$ cat config.mk
export PLATFORM = ihp-sg13g2
export DESIGN_NAME = ppi_group_a_port
export DESIGN_NICKNAME = d
export VERILOG_FILES = /design/src/rtl/ppi_pkg.sv /design/src/rtl/ppi_sync_edge.sv /design/src/rtl/ppi_group_a_port.sv
export SDC_FILE = /design/constraint.sdc
export NUM_CORES = 1
export LEC_CHECK = 0
export ABC_AREA = 1
export BUFFER_PORTS_ARGS = -buffer_cell sg13g2_buf_2
export CELL_PAD_IN_SITES_DETAIL_PLACEMENT = 0
export CELL_PAD_IN_SITES_GLOBAL_PLACEMENT = 1
export CORE_MARGIN = 30
export CORE_UTILIZATION = 44
export CTS_CLUSTER_SIZE = 4
export DETAILED_ROUTE_END_ITERATION = 10
export GPL_ROUTABILITY_DRIVEN = 0
export PLACE_DENSITY_LB_ADDON = 0.1
export SKIP_CTS_REPAIR_TIMING = 1
export SYNTH_ARGS = -nofsm -noshare
export SYNTH_HDL_FRONTEND = slang
export SYNTH_SLANG_ARGS = --single-unit
$ cat constraint.sdc
create_clock -name clk -period 1.1 [get_ports clk]
set_input_delay 0.055 -clock clk [delete_from_list [all_inputs] [get_ports clk]]
set_output_delay 0.055 -clock clk [all_outputs]
set_load 0.03 [all_outputs]
$ cat src/rtl/ppi_pkg.sv
// Shared PPI definitions: control-word bit positions, port C bit indices
// and the control-word decode used by the group A port.
package ppi_pkg;

  localparam int unsigned CW_WIDTH    = 8;
  localparam int unsigned CW_MODE_SET = 7;
  localparam int unsigned CW_MODE_A   = 5;  // group A mode field occupies [6:5]
  localparam int unsigned CW_MODE_A_W = 2;
  localparam int unsigned CW_DIR_A    = 4;

  localparam int unsigned PC_INTR_A = 3;
  localparam int unsigned PC_STB_A  = 4;
  localparam int unsigned PC_IBF_A  = 5;
  localparam int unsigned PC_ACK_A  = 6;
  localparam int unsigned PC_OBF_A  = 7;

  typedef struct packed {
    logic       mode_set;  // mode 0/1 set; mode 2 requests never assert this
    logic       mode1;
    logic       dir_in;
    logic       bsr;       // port C bit set/reset
    logic [2:0] bit_idx;
    logic       bit_val;
  } cw_dec_t;

  function automatic cw_dec_t cw_decode(input logic [CW_WIDTH-1:0] w);
    cw_dec_t d;
    d.mode_set = w[CW_MODE_SET] & ~w[CW_MODE_A + CW_MODE_A_W - 1];
    d.mode1    = w[CW_MODE_A];
    d.dir_in   = w[CW_DIR_A];
    d.bsr      = ~w[CW_MODE_SET];
    d.bit_idx  = w[3:1];
    d.bit_val  = w[0];
    return d;
  endfunction

endpackage

$ cat src/rtl/ppi_sync_edge.sv
// Reset-to-1 synchronizer with fall/rise pulses. Edges are only reported
// once a genuine high level has passed through the chain after reset.
module ppi_sync_edge #(
  parameter int unsigned STAGES = 2
) (
  input  logic clk,
  input  logic Reset,
  input  logic d,
  output logic fall_c,
  output logic rise_c
);

  logic [STAGES-1:0] sync_q;
  logic [STAGES-1:0] vld_q;
  logic              prev_q;
  logic              armed_q;

  always_ff @(posedge clk) begin
    if (Reset) begin
      sync_q  <= '1;
      vld_q   <= '0;
      prev_q  <= 1'b1;
      armed_q <= 1'b0;
    end else begin
      sync_q <= {sync_q[STAGES-2:0], d};
      vld_q  <= {vld_q[STAGES-2:0], 1'b1};
      prev_q <= sync_q[STAGES-1];
      if (vld_q[STAGES-1] && sync_q[STAGES-1]) armed_q <= 1'b1;
    end
  end

  assign fall_c = armed_q & prev_q & ~sync_q[STAGES-1];
  assign rise_c = armed_q & ~prev_q & sync_q[STAGES-1];

endmodule

$ cat src/rtl/ppi_group_a_port.sv
// 8255-style group A: control-word fields, port A latches and the mode 1
// STB/IBF/INTR (input) and OBF/ACK/INTR (output) handshakes.
module ppi_group_a_port
  import ppi_pkg::*;
#(
  parameter int unsigned DW          = 8,
  parameter int unsigned SYNC_STAGES = 2
) (
  input  logic          clk,
  input  logic          Reset,
  input  logic          wr_strobe,
  input  logic          rd_strobe,
  input  logic          sel_a,
  input  logic          sel_ctrl,
  input  logic [DW-1:0] din,
  input  logic [DW-1:0] pa_in,
  input  logic          stb_n,
  input  logic          ack_n,
  output logic [DW-1:0] dout,
  output logic [DW-1:0] pa_out,
  output logic          pa_oe,
  output logic          ibf,
  output logic          obf_n,
  output logic          intr,
  output logic          mode1,
  output logic          dir_in
);

  logic          stb_fall_c, stb_rise_c, ack_fall_c, ack_rise_c;
  logic          bus_ok_c, wr_a_c, rd_a_c, wr_ctrl_c, hs_in_c, hs_out_c;
  logic [DW-1:0] rd_data_c;
  logic [DW-1:0] pa_in_q;
  logic [DW-1:0] latch_q;
  logic          inte_in, inte_out;
  cw_dec_t       cw_c;

  ppi_sync_edge #(.STAGES(SYNC_STAGES)) u_stb_sync (
    .clk    (clk),
    .Reset  (Reset),
    .d      (stb_n),
    .fall_c (stb_fall_c),
    .rise_c (stb_rise_c)
  );

  ppi_sync_edge #(.STAGES(SYNC_STAGES)) u_ack_sync (
    .clk    (clk),
    .Reset  (Reset),
    .d      (ack_n),
    .fall_c (ack_fall_c),
    .rise_c (ack_rise_c)
  );

  // Simultaneous read and write strobes are a bus protocol error and are dropped.
  assign bus_ok_c  = ~(wr_strobe & rd_strobe);
  assign wr_a_c    = wr_strobe & sel_a & bus_ok_c;
  assign rd_a_c    = rd_strobe & sel_a & bus_ok_c;
  assign wr_ctrl_c = wr_strobe & sel_ctrl & bus_ok_c;
  assign hs_in_c   = mode1 & dir_in;
  assign hs_out_c  = mode1 & ~dir_in;
  assign cw_c      = cw_decode(din[CW_WIDTH-1:0]);

  always_comb begin
    rd_data_c = pa_out;
    if (dir_in) rd_data_c = mode1 ? latch_q : pa_in_q;
  end

  // Later assignments take priority: mode set overrides any handshake event.
  always_ff @(posedge clk) begin
    if (Reset) begin
      dout     <= '0;
      pa_out   <= '0;
      pa_oe    <= 1'b0;
      dir_in   <= 1'b1;
      mode1    <= 1'b0;
      ibf      <= 1'b0;
      obf_n    <= 1'b1;
      intr     <= 1'b0;
      inte_in  <= 1'b0;
      inte_out <= 1'b0;
      latch_q  <= '0;
      pa_in_q  <= '0;
    end else begin
      pa_in_q <= pa_in;

      if (rd_a_c) dout <= rd_data_c;
      if (wr_a_c && !dir_in) pa_out <= din;

      if (hs_in_c) begin
        if (rd_a_c) begin
          ibf  <= 1'b0;
          intr <= 1'b0;
        end else if (stb_rise_c && ibf && inte_in) begin
          intr <= 1'b1;
        end
        if (stb_fall_c) begin
          latch_q <= pa_in;
          ibf     <= 1'b1;
        end
      end

      if (hs_out_c) begin
        if (wr_a_c) begin
          obf_n <= 1'b0;
          intr  <= 1'b0;
        end else begin
          if (ack_fall_c) obf_n <= 1'b1;
          if (ack_rise_c && obf_n && inte_out) intr <= 1'b1;
        end
      end

      if (wr_ctrl_c && cw_c.bsr) begin
        if (cw_c.bit_idx == 3'(PC_STB_A)) inte_in  <= cw_c.bit_val;
        if (cw_c.bit_idx == 3'(PC_ACK_A)) inte_out <= cw_c.bit_val;
      end

      if (wr_ctrl_c && cw_c.mode_set) begin
        mode1    <= cw_c.mode1;
        dir_in   <= cw_c.dir_in;
        pa_oe    <= ~cw_c.dir_in;
        pa_out   <= '0;
        ibf      <= 1'b0;
        obf_n    <= 1'b1;
        intr     <= 1'b0;
        inte_in  <= 1'b0;
        inte_out <= 1'b0;
      end
    end
  end

endmodule

# [Word level (Yosys, flattened, before mapping)]
# Cells that the tools add are included.
[classes] mux=14 eq_ne=2 bitwise_logic=27 n_reduce_logical=18
[ops] operator="1-bit AND" count=18
[ops] operator="8-bit two-way mux" count=2
[ops] operator="1-bit two-way mux" count=12
[ops] operator="2-bit AND reduction" count=5
[ops] operator="1-bit logical AND" count=9
[ops] operator="1-bit NOT" count=9
[ops] operator="3-bit equality test, second input constant" count=2
[ops] operator="2-bit nonzero test" count=2
[ops] operator="2-bit OR reduction" count=1
[ops] operator="1-bit logical NOT" count=1
[totals] register_bits=52 in_bits=24

# [Depth between registers and ports, before layout]
# Gate-level depths: netlist (run 1).
[depth] depth_word=11 mapped_depth=7

# [Modules after synthesis]
# From an unflattened synthesis (run 1), not the netlist that was laid out.
[unflattened] cells_unflattened=244 area_unflattened_um2=4216.7
[by_module_without_submodules] mod="ppi_group_a_port" seq_area_each_um2=1959.6 area_each_um2=3403.8 cells_per_inst=208 n_inst=1
[by_module_without_submodules] mod="ppi_sync_edge" seq_area_each_um2=293.9 area_each_um2=406.4 cells_per_inst=18 n_inst=2

# [Least setup slack after synthesis (run 1)]
# OpenSTA, ideal clock, no wires.
[synth_timing] path_kind="register to register" start="register dir_in" end="register latch_q[0]" path_slack_ps=134 setup_time_ps=126 path_stages_with_launch=6 path_buffers=1 arrival_ps=840 path_cell_list="dfrbpq_1 buf_16 nand2_2 nor4_2 nand2_1 a21oi_1"
[synth_between] elab_chain_cells=2
[synth_rtl] element="from (decl)" line_no="ppi_group_a_port.sv:26" text="output logic dir_in"
[synth_rtl] element="from (signal assigned)" line_no="ppi_group_a_port.sv:118" text="dir_in <= cw_c.dir_in;"
[synth_rtl] element="1-bit AND" line_no="ppi_group_a_port.sv:58" text="assign hs_in_c = mode1 & dir_in;"
[synth_rtl] element="2-bit AND reduction (no source line)"
[synth_rtl] element="to (signal assigned)" line_no="ppi_group_a_port.sv:96" text="latch_q <= pa_in;"
[synth_rtl] element="to (decl)" line_no="ppi_group_a_port.sv:33" text="logic [DW-1:0] latch_q;"
# Every way passes these cells.
# A chain may end at the register's enable or synchronous reset.

# [Final worst setup path (run 1)]
[layout_timing] start="input port din[7]" end="register pa_out[5]"
[layout_between] elab_chain_cells=3
[layout_rtl] element="from (decl)" line_no="ppi_group_a_port.sv:15" text="input logic [DW-1:0] din,"
[layout_rtl] element="1-bit AND" line_no="ppi_pkg.sv:28" text="d.mode_set = w[CW_MODE_SET] & ~w[CW_MODE_A + CW_MODE_A_W - 1];"
[layout_rtl] element="1-bit logical AND" line_no="ppi_group_a_port.sv:116" text="if (wr_ctrl_c && cw_c.mode_set) begin"
[layout_rtl] element="2-bit OR reduction (no source line)"
[layout_rtl] element="to (signal assigned)" line_no="ppi_group_a_port.sv:86" text="if (wr_a_c && !dir_in) pa_out <= din;"
[layout_rtl] element="to (decl)" line_no="ppi_group_a_port.sv:20" text="output logic [DW-1:0] pa_out,"
# Every way passes these cells.

==> out/summary.md, run 1 <==
The run finished with clean final reports. CTS built an H-tree with a depth of 3. Entering global routing, the biggest net connects 9 pins. For the summed negative setup slack over all endpoints, the log shows 0 ns.

Global-route total usage across every layer: 4.477%. The die covers 24480 sq um. Once detail routing completed, the nets flagged for antenna violations numbered 0. The kind of end point of the critical path was a flop. The final critical delay including setup and external delays works out to 0.9732 ns. The library cell with the highest instance count after synthesis was dfrbpq_1. Top-level port count: 46. The fmax is 1028 MHz.

In this run the cell area of the synthesized design comes to 4095 sq um. Across all layers, the routed design uses 1832 vias. In the routed design, unresolved DRC markers number 0. Portion of synthesized cell area occupied by the leading cell type: 59.81%. The area added between synthesis and finish is 29.86%, and the share of cells above drive strength 1 is 16.49%. For this block, the routed nets add up to 7.978 mm of wire. For this run, the register share of the synthesized area comes to 59.81%. The final core utilization came out at 58.62%. Yosys attributes the largest share of cell area to dfrbpq_1, a21oi_1, nand2_1, nand2b_1, o21ai_1. The number of max-fanout violations in the final report was 0. The tools report the category of the worst setup path launch point as an input port.

The total area inside the core boundary comes to 9072 sq um. Summed over all cells, the static leakage comes to 252.4 nW. The tools report the number of hold-slack violations in the final timing report as 0.

The first detailed-routing pass ran for 4 iterations. Data on the critical path is required at its endpoint by 1.21 ns. The number of fill cells is 529. The max-capacitance violation count is 0.

In this run, distinct cell masters in the synthesized netlist total 23. TritonCTS built the clock tree. Counting flops and latches in the post-synthesis netlist gives 50.

The via count of the first global-routing pass is 1870. The number of design-rule violations left by the first detailed-router iteration is 79. The most frequent cell on the critical path is buf_2.

Traced cell by cell, the critical path runs through dlygate4sd3_1 > buf_2 > inv_1 > nor2_1 > nor2b_2 > nor2_2 > inv_2 > buf_2 > a21oi_1. The run gives 50 as the number of sinks handled by clock tree synthesis. The library cell used as clock root buffer is buf_4. The logs give 0 for the number of setup violations in the final report and 0 for the number of well taps. Between clock sinks in the finished design, the worst skew comes to 0.003419 ns. The highest cell delay on the worst timing path was 0.37 ns; the number of antenna violations at the first check in global routing was 0. Number of diodes: 0.

In this run the tightest slew margin relative to its limit is 92.10%. The die width came out at 156.5 microns. The category of the most critical setup path was in2reg. Dividing the detail-routed wire length by the instance count gives 21.22 microns. The vertical die dimension works out to 156.5 microns. Detailed placement ended at an HPWL of 6.172 mm. Setup repair after global routing left no endpoint under its margin. The number of nets in the layout is 396, and the global route total overflow is 0. Post-synthesis cell type with the largest combined area: dfrbpq_1. The run gives 241 as the synthesized instance count. For the worst-skew pair, the clock arrives at the later sink with an insertion delay of 0.23 ns. In this run the power density over the cells is 642.0 nW/um^2. Data on the critical path arrives at its endpoint at 1.08 ns. The run gives 11.87 mm as the first-pass GRT wire length. Each instance of the synthesized netlist takes up on average 16.99 sq um. In this run the worst hold path is classified as in2reg. The largest individual stage delay along the critical path comes from the cell dlygate4sd3_1.

Dividing the final minimum period by the clock period gives 88.47%. The commonest cells after synthesis are dfrbpq_1, nand2_1, a21oi_1. For the pin with the worst max-slew slack, the measured transition is 0.1981 ns. Across the VDD grid, the largest voltage drop is 8130 uV.

Of all nets on the critical path, the largest fanout is 8. After detailed routing, the number of vias per cell comes to 4.872. The initial core utilization was 45.14%; the clock edge transition at the registers on the reported setup and hold paths was 0.05 ns. TritonCTS created 9 clock buffers. Total count of max-transition violations in the final report: 0.

Primary flip-flop cell chosen by synthesis mapping: dfrbpq_1. The number of buffers added on ports came out at 45. The logs give 1 for the synthesis warning total and 25 for the number of standard-cell rows in the floorplan. Counting along the longest clock path gives a buffer depth of 2.
==> where the power goes <==
part,switching (mW),internal [mW]
clock,0.399,0.318
sequential,0.0140,2.47
combinational,0.113,0.102
total,0.526,2.89
==> flip-flops by register name (all words and copies together) (netlist names), 2 cells and up <==
register / count
dout: 8
latch_q: 8
pa_in_q: 8
pa_out: 8
u_ack_sync.sync_q: 2
u_stb_sync.sync_q: 2
==> cells in the final DEF, fill, tap and decap left out <==
| master | n |
|---|---|
| nor2_2 | 2 |
| nor4_2 | 1 |
| buf_1 | 18 |
| nand2_2 | 1 |
| inv_2 | 2 |
| nor2b_1 | 9 |
| nor3_1 | 1 |
| nor2b_2 | 1 |
| nor2_1 | 9 |
| buf_4 | 9 |
| nand2_1 | 41 |
| dfrbpq_1 | 50 |
| dlygate4sd3_1 | 17 |
| tiehi | 50 |
| nand4_1 | 1 |
| buf_2 | 46 |
| nand2b_1 | 22 |
| a22oi_1 | 1 |
| o21ai_1 | 19 |
| nand3_1 | 14 |
| nand3b_1 | 2 |
| inv_1 | 21 |
| a21oi_1 | 39 |
==> layout make-up <==
type                       count  area [sq um]  share of cell area (%)
clock inverter                 6         32.66                  0.6141
inverter                      17         96.16                   1.808
sequential                    50          2449                   46.06
clock buffer                   9         130.6                   2.457
multi-input combinational    163          1421                   26.71
tie                           50         362.9                   6.824
timing repair buffer          81         825.6                   15.52
==> metrics by stage <==
step,setup slack (ns),area [sq um],total power [mW],cells,hold WS [ns]
6_report,0.1268,5318,3.414,376,0.02616
5_1_grt,0.04402,5318,3.533,376,0.008111
4_1_cts,0.1369,5040,3.414,359,-0.04272
3_5_place_dp,0.1558,4877,2.693,344,0.2156
3_3_place_gp,0.1719,4877,2.692,344,0.2152
2_1_floorplan,0.1338,4451,2.619,290,0.1451
==> worst max-delay path: cells and delay by family <==
kind | cells | cell delay, ns
buffers and inverters | 5 | 0.68
AND/OR/NAND/NOR | 3 | 0.26
AO/OA/AOI/OAI | 1 | 0.08
==> kinds of logic after synthesis <==
family | share of synthesized area (%)
compound gates | 13.11
simple gates | 21.58
other cells | 0.1772
buf+inv | 5.317
flops | 59.81
==> layer usage <==
| metal | vias up | global-route usage, % | wire (microns) |
|---|---|---|---|
| Metal2 | 771 | 10.81 | 4267 |
| Metal4 | 0 | 0 | 65 |
| Metal3 | 12 | 7.454 | 3645 |
| Metal1 | 1049 | - | - |
| Metal5 | - | 0 | 0 |
==> final timing paths <==
check	cells past startpoint	slack, ns	start	endpoint
max	9	0.13	din[7]	pa_out[5]
min reg2reg	1	0.26	u_ack_sync.vld_q[0]	u_stb_sync.vld_q[1]
max reg2reg	5	0.15	dir_in	latch_q[1]
min	3	0.03	din[2]	pa_out[2]
No activity file was read; power rests on OpenSTA's default activity.
==> run 2: changes to the inputs <==
--- a/config.mk
+++ b/config.mk
@@ -10,10 +10,11 @@
 export CELL_PAD_IN_SITES_DETAIL_PLACEMENT = 0
 export CELL_PAD_IN_SITES_GLOBAL_PLACEMENT = 1
 export CORE_MARGIN = 30
-export CORE_UTILIZATION = 44
+export CORE_UTILIZATION = 40
 export CTS_CLUSTER_SIZE = 4
 export DETAILED_ROUTE_END_ITERATION = 10
 export GPL_ROUTABILITY_DRIVEN = 0
+export GPL_TIMING_DRIVEN = 1
 export PLACE_DENSITY_LB_ADDON = 0.1
 export SKIP_CTS_REPAIR_TIMING = 1
 export SYNTH_ARGS = -nofsm -noshare
==> run 2 against run 1 <==
Net effect: non-clock buffer count down 4; maximum frequency shrank 1.3%; via count fell by 1.9%; first-iteration DRC count decreased by 34%; utilization decreased by 5.5 points; wire length increased by 0.56%; critical path depth is the same; clock skew decreased by 0.00070 ns.
==> out/summary.md, run 2 (same netlist as run 1, synthesis figures left out) <==
The total routed wirelength is 8.023 mm (+0.56%), and the internal cell power is 2.881 mW (-0.22%). The endpoint of the lowest-slack register-to-register path is latch_q[3]. The fmax is 1014 MHz (-1.3%). For hold timing, the worst endpoint is pa_out[4].

The tools report the count of antenna-violating nets left after detailed routing as 0 (unchanged). The routed length per placed instance came out at 21.57 microns (+1.6%). Worst hold margin: 0.009862 ns (-0.01630 ns). The startpoint of the worst hold path is din[4]. The area of the die came out at 25980 sq um (+6.1%). The global-route total usage across every layer is 4.251% (-0.23 points), and the total count of max-transition violations in the final report is 0 (unchanged).

For the setup slack of the worst register-to-register path, the log shows 0.16 ns (about the same). The tools report the category of the worst setup path launch point as an input port. The total number of vias is 1797 (-1.9%), and the required arrival time at the worst endpoint is 1.22 ns (about the same). The number of cells on the worst hold path was 3 (unchanged). The logs give 6.421 mm (+4.0%) for the estimated wirelength of the detail-placed design and 6527 uV (-20%) for the maximum vdd ir drop. The multi-input combinational cell area came out at 1421 sq um (unchanged). The slew at the pin closest to its max-slew limit is 0.1917 ns (-0.006359 ns), and the core box area is 9907 sq um (+9.2%).

Setup repair after global routing left no endpoint under its margin. The worst clock skew on the final layout is 0.002718 ns (-0.0007009 ns), and the length in cells of the worst reg-to-reg path is 5 (unchanged). The sequential power share was 72.7% (about the same). The run gives 0 (unchanged) as the DRC violation count after routing. In this run the clock root is driven by a buf_4. The category of the most critical setup path was in2reg. The total length of routed Metal3 wires is 3.700 mm (+1.5%), and the number of sinks handled by clock tree synthesis is 50 (unchanged). The number of hold-slack violations in the final timing report is 0 (unchanged), and the number of nets in the layout is 392 (-1.0%). The logs give 0 (unchanged) for the number of diodes and 7 microns (-89%) for the Metal4 layer wire length in the routed design. The worst setup path is captured at a flop. The number of buffers created by CTS is 9 (unchanged), and the vertical die dimension is 161.2 microns (+3.0%).

The tools report the cell leakage power as 307.3 nW (+22%). For the first-pass GRT wire length, the log shows 12.21 mm (+2.9%). The maximum buffer depth of the clock tree was 2 (unchanged); the first-pass detailed-route iteration total was 4 (unchanged). The share of cells above drive strength 1 came out at 16.94% (+0.45 points). Number of setup violations in the final report: 0 (unchanged). For the insertion delay of the later-clocked pin in the worst-skew pair, the log shows 0.23 ns (about the same). The run gives 4.315 mm (+1.1%) as the sum of routed wire segments on Metal2. The die width was 161.2 microns (+3.0%). The path class of the tightest hold or removal check is in2reg. In the layout the commonest cells are dfrbpq_1, tiehi, buf_2. The tools report the pin count of the biggest net entering global routing as 9 (unchanged).

The summed negative setup slack over all endpoints was 0 ns (unchanged). For the number of standard-cell rows in the floorplan, the log shows 26 (+4.0%). The number of buffers added on ports works out to 45 (unchanged).

The logs give 0 (unchanged) for the number of antenna violations at the first check in global routing and 41.34% (-3.8 points) for the initial core utilization. The proportion of total power due to net switching is 15.56% (+0.14 points), and the total number of H-tree levels is 3 (unchanged). The worst slew margin relative to its limit is 92.35% (+0.25 points), and the final critical delay including setup and external delays is 0.9858 ns (+0.01258 ns). For the number of max-fanout violations in the final report, the log shows 0 (unchanged). The count of placed standard cells in the final layout, fillers left out was 372 (-1.1%). In this run the critical register-to-register path is launched from dir_in. Part of the power in combinational logic: 6.1% (-0.2 points). The run gives 0 (unchanged) as the number of well taps. The power density over the cells works out to 648.3 nW/um^2 (+0.98%). From synthesis to final layout, the design area changed by 28.53%. The area used by sequential logic in the layout was 2449 sq um (unchanged); the via density per instance was 4.831 (-0.86%). TritonCTS built the clock tree.

The share of the clock period used by the worst path after layout is 89.61% (+1.1 points). The clock network power share came out at 21.2% (+0.2 points). For the via count of the first global-routing pass, the log shows 1933 (+3.4%). The run finished with clean final reports. The largest fanout on the critical path is 8 (unchanged), and the number of fill cells is 602 (+14%). The number of design-rule violations left by the first detailed-router iteration was 52 (-34%).

The logs give 46 (unchanged) for the top-level port count and 1.11 ns (+0.03 ns) for the arrival time at the worst endpoint. The clock edge transition at the registers on the reported setup and hold paths is 0.05 ns (about the same), and the count of placed standard cells including taps is 343 (-0.29%). Final core utilization: 53.13% (-5.5 points). The tools report the global route total overflow as 0 (unchanged). The switching power is 0.5309 mW (+0.85%).

The run gives 0 (unchanged) as the max-capacitance violation count. The run gives 3.412 mW (about the same) as the final total power.
## run 2: cell types whose count changed in the layout (fill, tap and decap cells not counted), sizes merged
| cell | change |
|---|---|
| dlygate4sd3 | -3 |
| buf | -1 |
## run 2: area by class of cell
class                   count  share of cell area, %
flip-flops and latches     50                  46.54
repair buffers             77                  14.65
clock buffers               9                  2.482
tie cells                  50                  6.894
inverters                  17                  1.827
multi-input cells         163                  26.99
clock inverters             6                 0.6205
## run 2: stage by stage
stage / worst slack (ns) / area (sq um)
6_report: 0.1142 / 5264
5_1_grt: 0.04935 / 5264
3_5_place_dp: 0.1568 / 4872
2_1_floorplan: 0.1338 / 4451
3_3_place_gp: 0.1937 / 4872
4_1_cts: 0.1329 / 5035
## run 2: routing by layer
layer	track usage, %	part of all wire, %	up-vias
Metal1	-	-	1039
Metal2	10.40	54	756
Metal3	6.979	46	2
Metal4	0	0.087	0
Metal5	0	0	-
## run 2: how the worst max path moves through the flow
stage,from,to,slack (ns),cells past startpoint
6_report,din[7],pa_oe,0.11,9
3_3_place_gp,mode1,dout[7],0.19,5
2_1_floorplan,dir_in,latch_q[0],0.13,5
3_5_place_dp,dir_in,latch_q[3],0.16,5
4_1_cts,dir_in,latch_q[3],0.13,5
5_1_grt,mode1,dout[4],0.05,5
## run 2: power groups by stage
stage | Clock (mW) | Sequential [mW] | Combinational, mW
final | 0.722 | 2.48 | 0.208
after global routing | 0.816 | 2.48 | 0.233
after CTS | 0.759 | 2.48 | 0.179
after detailed placement | 0 | 2.52 | 0.178
after global placement | 0 | 2.52 | 0.178
after floorplan | 0 | 2.53 | 0.0934
## run 2: worst max-delay path, cell delays in order
cell           delay [ns]
dlygate4sd3_1        0.35
buf_2                0.08
inv_1                0.04
nor2_1               0.05
nor2b_2              0.18
nor2_2               0.11
inv_2                0.05
buf_2                0.13
o21ai_1              0.07
==> run 3: changes to the inputs <==
--- a/config.mk
+++ b/config.mk
@@ -9,6 +9,7 @@
 export BUFFER_PORTS_ARGS = -buffer_cell sg13g2_buf_2
 export CELL_PAD_IN_SITES_DETAIL_PLACEMENT = 0
 export CELL_PAD_IN_SITES_GLOBAL_PLACEMENT = 1
+export CORE_ASPECT_RATIO = 0.75
 export CORE_MARGIN = 30
 export CORE_UTILIZATION = 40
 export CTS_CLUSTER_SIZE = 4
==> run 3 against run 2 <==
Net effect: utilization down 0.81 points; register-to-register slack improved by 0.04 ns; sequential power barely moved; setup slack worse by 0.012 ns; wire length grew 8.4%; sequential share of layout area shrank 0.18 points; first-iteration DRC count increased by 44%; global-route usage up 0.31 points; combinational power increased by 3%; total power increased by 0.26%; clock power hardly changed; critical path depth is the same; critical endpoint is now pa_out[0].
==> out/summary.md, run 3 (same netlist as run 1, synthesis figures left out) <==
The number of standard-cell rows in the floorplan is 23 (-12%). The first-pass detailed-route iteration total was 4 (unchanged). The logs give 0 (unchanged) for the number of well taps and 0 (unchanged) for the total count of max-transition violations in the final report. The global-route total usage across every layer came out at 4.561% (+0.31 points). Worst clock skew on the final layout: 0.005528 ns (+0.002809 ns). The final critical delay including setup and external delays is 0.9982 ns (+0.01244 ns), and the via count of the first global-routing pass is 1954 (+1.1%). The via density per instance was 5.053 (+4.6%). The total routed wirelength was 8.697 mm (+8.4%); the routed length per placed instance was 23.25 microns (+7.8%). The share of cells above drive strength 1 was 16.31% (-0.63 points). The startpoint identified for the worst register-to-register timing path is dir_in. For the insertion delay of the later-clocked pin in the worst-skew pair, the log shows 0.24 ns (about the same).

Fmax: 1002 MHz (-1.2%). The library cell used as clock root buffer is buf_4. The cell leakage power is 325.1 nW (+5.8%), and the number of hold-slack violations in the final timing report is 0 (unchanged). The number of diodes was 0 (unchanged); the initial core utilization was 40.55% (-0.79 points).

In this run the worst hold path is classified as in2reg. The total placed instance area was 4875 sq um (about the same); the number of fill cells was 582 (-3.3%). The worst setup path is captured at a flop.

For the number of sinks handled by clock tree synthesis, the log shows 50 (unchanged). The number of antenna violations at the first check in global routing is 0 (unchanged). Count of antenna-violating nets left after detailed routing: 0 (unchanged).

The required arrival time at the worst endpoint came out at 1.22 ns (about the same). The endpoint identified for the worst register-to-register timing path is latch_q[6]. The run gives 5190 uV (-20%) as the maximum vdd ir drop. The area of the die came out at 26110 sq um (+0.49%). The critical path in this run is classified as in2reg.

Pin count of the biggest net entering global routing: 9 (unchanged). The category of the worst setup path launch point is an input port. The summed negative setup slack over all endpoints was 0 ns (unchanged); the total number of vias was 1890 (+5.2%). The estimated wirelength of the detail-placed design was 6.935 mm (+8.0%). The flow ran to the end, and the final reports show no timing, DRC or antenna violations. The final design instance area without fill was 5284 sq um (+0.38%). The global route total overflow is 0 (unchanged). Number of nets in the layout: 394 (+0.51%).

The max-capacitance violation count was 0 (unchanged); the slew at the pin closest to its max-slew limit was 0.1944 ns (+0.002667 ns). Die width: 176.8 microns (+9.7%). The logs give 13.10 mm (+7.3%) for the first-pass GRT wire length and 46 (unchanged) for the top-level port count. The largest fanout on the critical path is 7 (-1). Relative to the synthesized area, the layout overhead comes to 29.02%. The worst hold path terminates at pa_out[4]. The tools report the worst slew margin relative to its limit as 92.25% (-0.11 points).

TritonCTS built the clock tree. The run gives 10100 sq um (+1.9%) as the core box area. Arrival time at the worst endpoint: 1.12 ns (about the same).

The power density over the cells works out to 647.5 nW/um^2 (-0.12%). The number of max-fanout violations in the final report came out at 0 (unchanged). Setup repair after global routing left no endpoint under its margin.

Startpoint of the worst hold path: din[4]. The number of setup violations in the final report was 0 (unchanged); the total number of H-tree levels was 3 (unchanged). Number of cells on the worst hold path: 3 (unchanged). The clock edge transition at the registers on the reported setup and hold paths is 0.05 ns (about the same). Leaving out fill and tap cells, the most frequent cells in the layout are dfrbpq_1, tiehi, buf_2. The share of the clock period used by the worst path after layout is 90.75% (+1.1 points), and the number of buffers added on ports is 45 (unchanged).

The tools report the setup slack of the worst register-to-register path as 0.20 ns (+0.04 ns). The number of buffers created by CTS came out at 9 (unchanged). The number of design-rule violations left by the first detailed-router iteration was 75 (+44%); the vertical die dimension was 147.6 microns (-8.4%). The length in cells of the worst reg-to-reg path came out at 5 (unchanged).

The DRC violation count after routing is 0 (unchanged), and the maximum buffer depth of the clock tree is 2 (unchanged).
## run 3: cell count changes in the layout (fill, tap and decap cells not counted)
cell	before	now
buf_2	47	45
dlygate4sd3_1	14	15
buf_1	16	19
## run 3: worst max-delay path: stages
cell,delay (ns)
dlygate4sd3_1,0.35
buf_2,0.08
inv_1,0.04
nor2_1,0.05
nor2b_2,0.18
nor2_2,0.11
inv_2,0.09
buf_1,0.13
a21oi_1,0.05
## run 3: layout make-up
cell class / count / area [sq um] / area share, %
repair buffers: 79 / 791.1 / 14.97
tie cells: 50 / 362.9 / 6.868
clock inverters: 6 / 32.66 / 0.6181
multi-input cells: 163 / 1421 / 26.89
inverters: 17 / 96.16 / 1.820
flip-flops and latches: 50 / 2449 / 46.36
clock buffers: 9 / 130.6 / 2.473
## run 3: per-stage QoR
stage	power, mW	hold slack [ns]	util (%)	std cells	setup slack [ns]
2_1_floorplan	2.619	0.1451	-	290	0.1338
3_3_place_gp	2.694	0.2157	48.28	344	0.1963
3_5_place_dp	2.697	0.2161	48.28	344	0.1728
4_1_cts	3.421	-0.04255	49.89	359	0.1639
5_1_grt	3.535	0.003569	52.32	374	0.04110
6_report	3.421	0.02340	52.32	374	0.1018
## run 3: routing by layer
layer | GRT usage [%] | up-vias | part of all wire [%] | wire (microns)
Metal5 | 0 | - | 0 | 0
Metal4 | 0 | 0 | 0.74 | 64
Metal2 | 9.772 | 833 | 49 | 4273
Metal1 | - | 1046 | - | -
Metal3 | 8.540 | 11 | 50 | 4359
## run 3: worst max-delay path by stage
stage,from,to,slack [ns]
final,din[7],pa_out[0],0.10
after CTS,dir_in,latch_q[0],0.16
after global routing,din[7],ibf,0.04
after floorplan,dir_in,latch_q[0],0.13
after detailed placement,rd_strobe,pa_out[5],0.17
after global placement,rd_strobe,pa_out[5],0.20
## run 3: where the power goes
group,switching [mW],total (mW),internal [mW]
combinational,0.118,0.215,0.0967
sequential,0.0142,2.48,2.47
clock,0.406,0.725,0.318
total,0.539,3.42,2.88
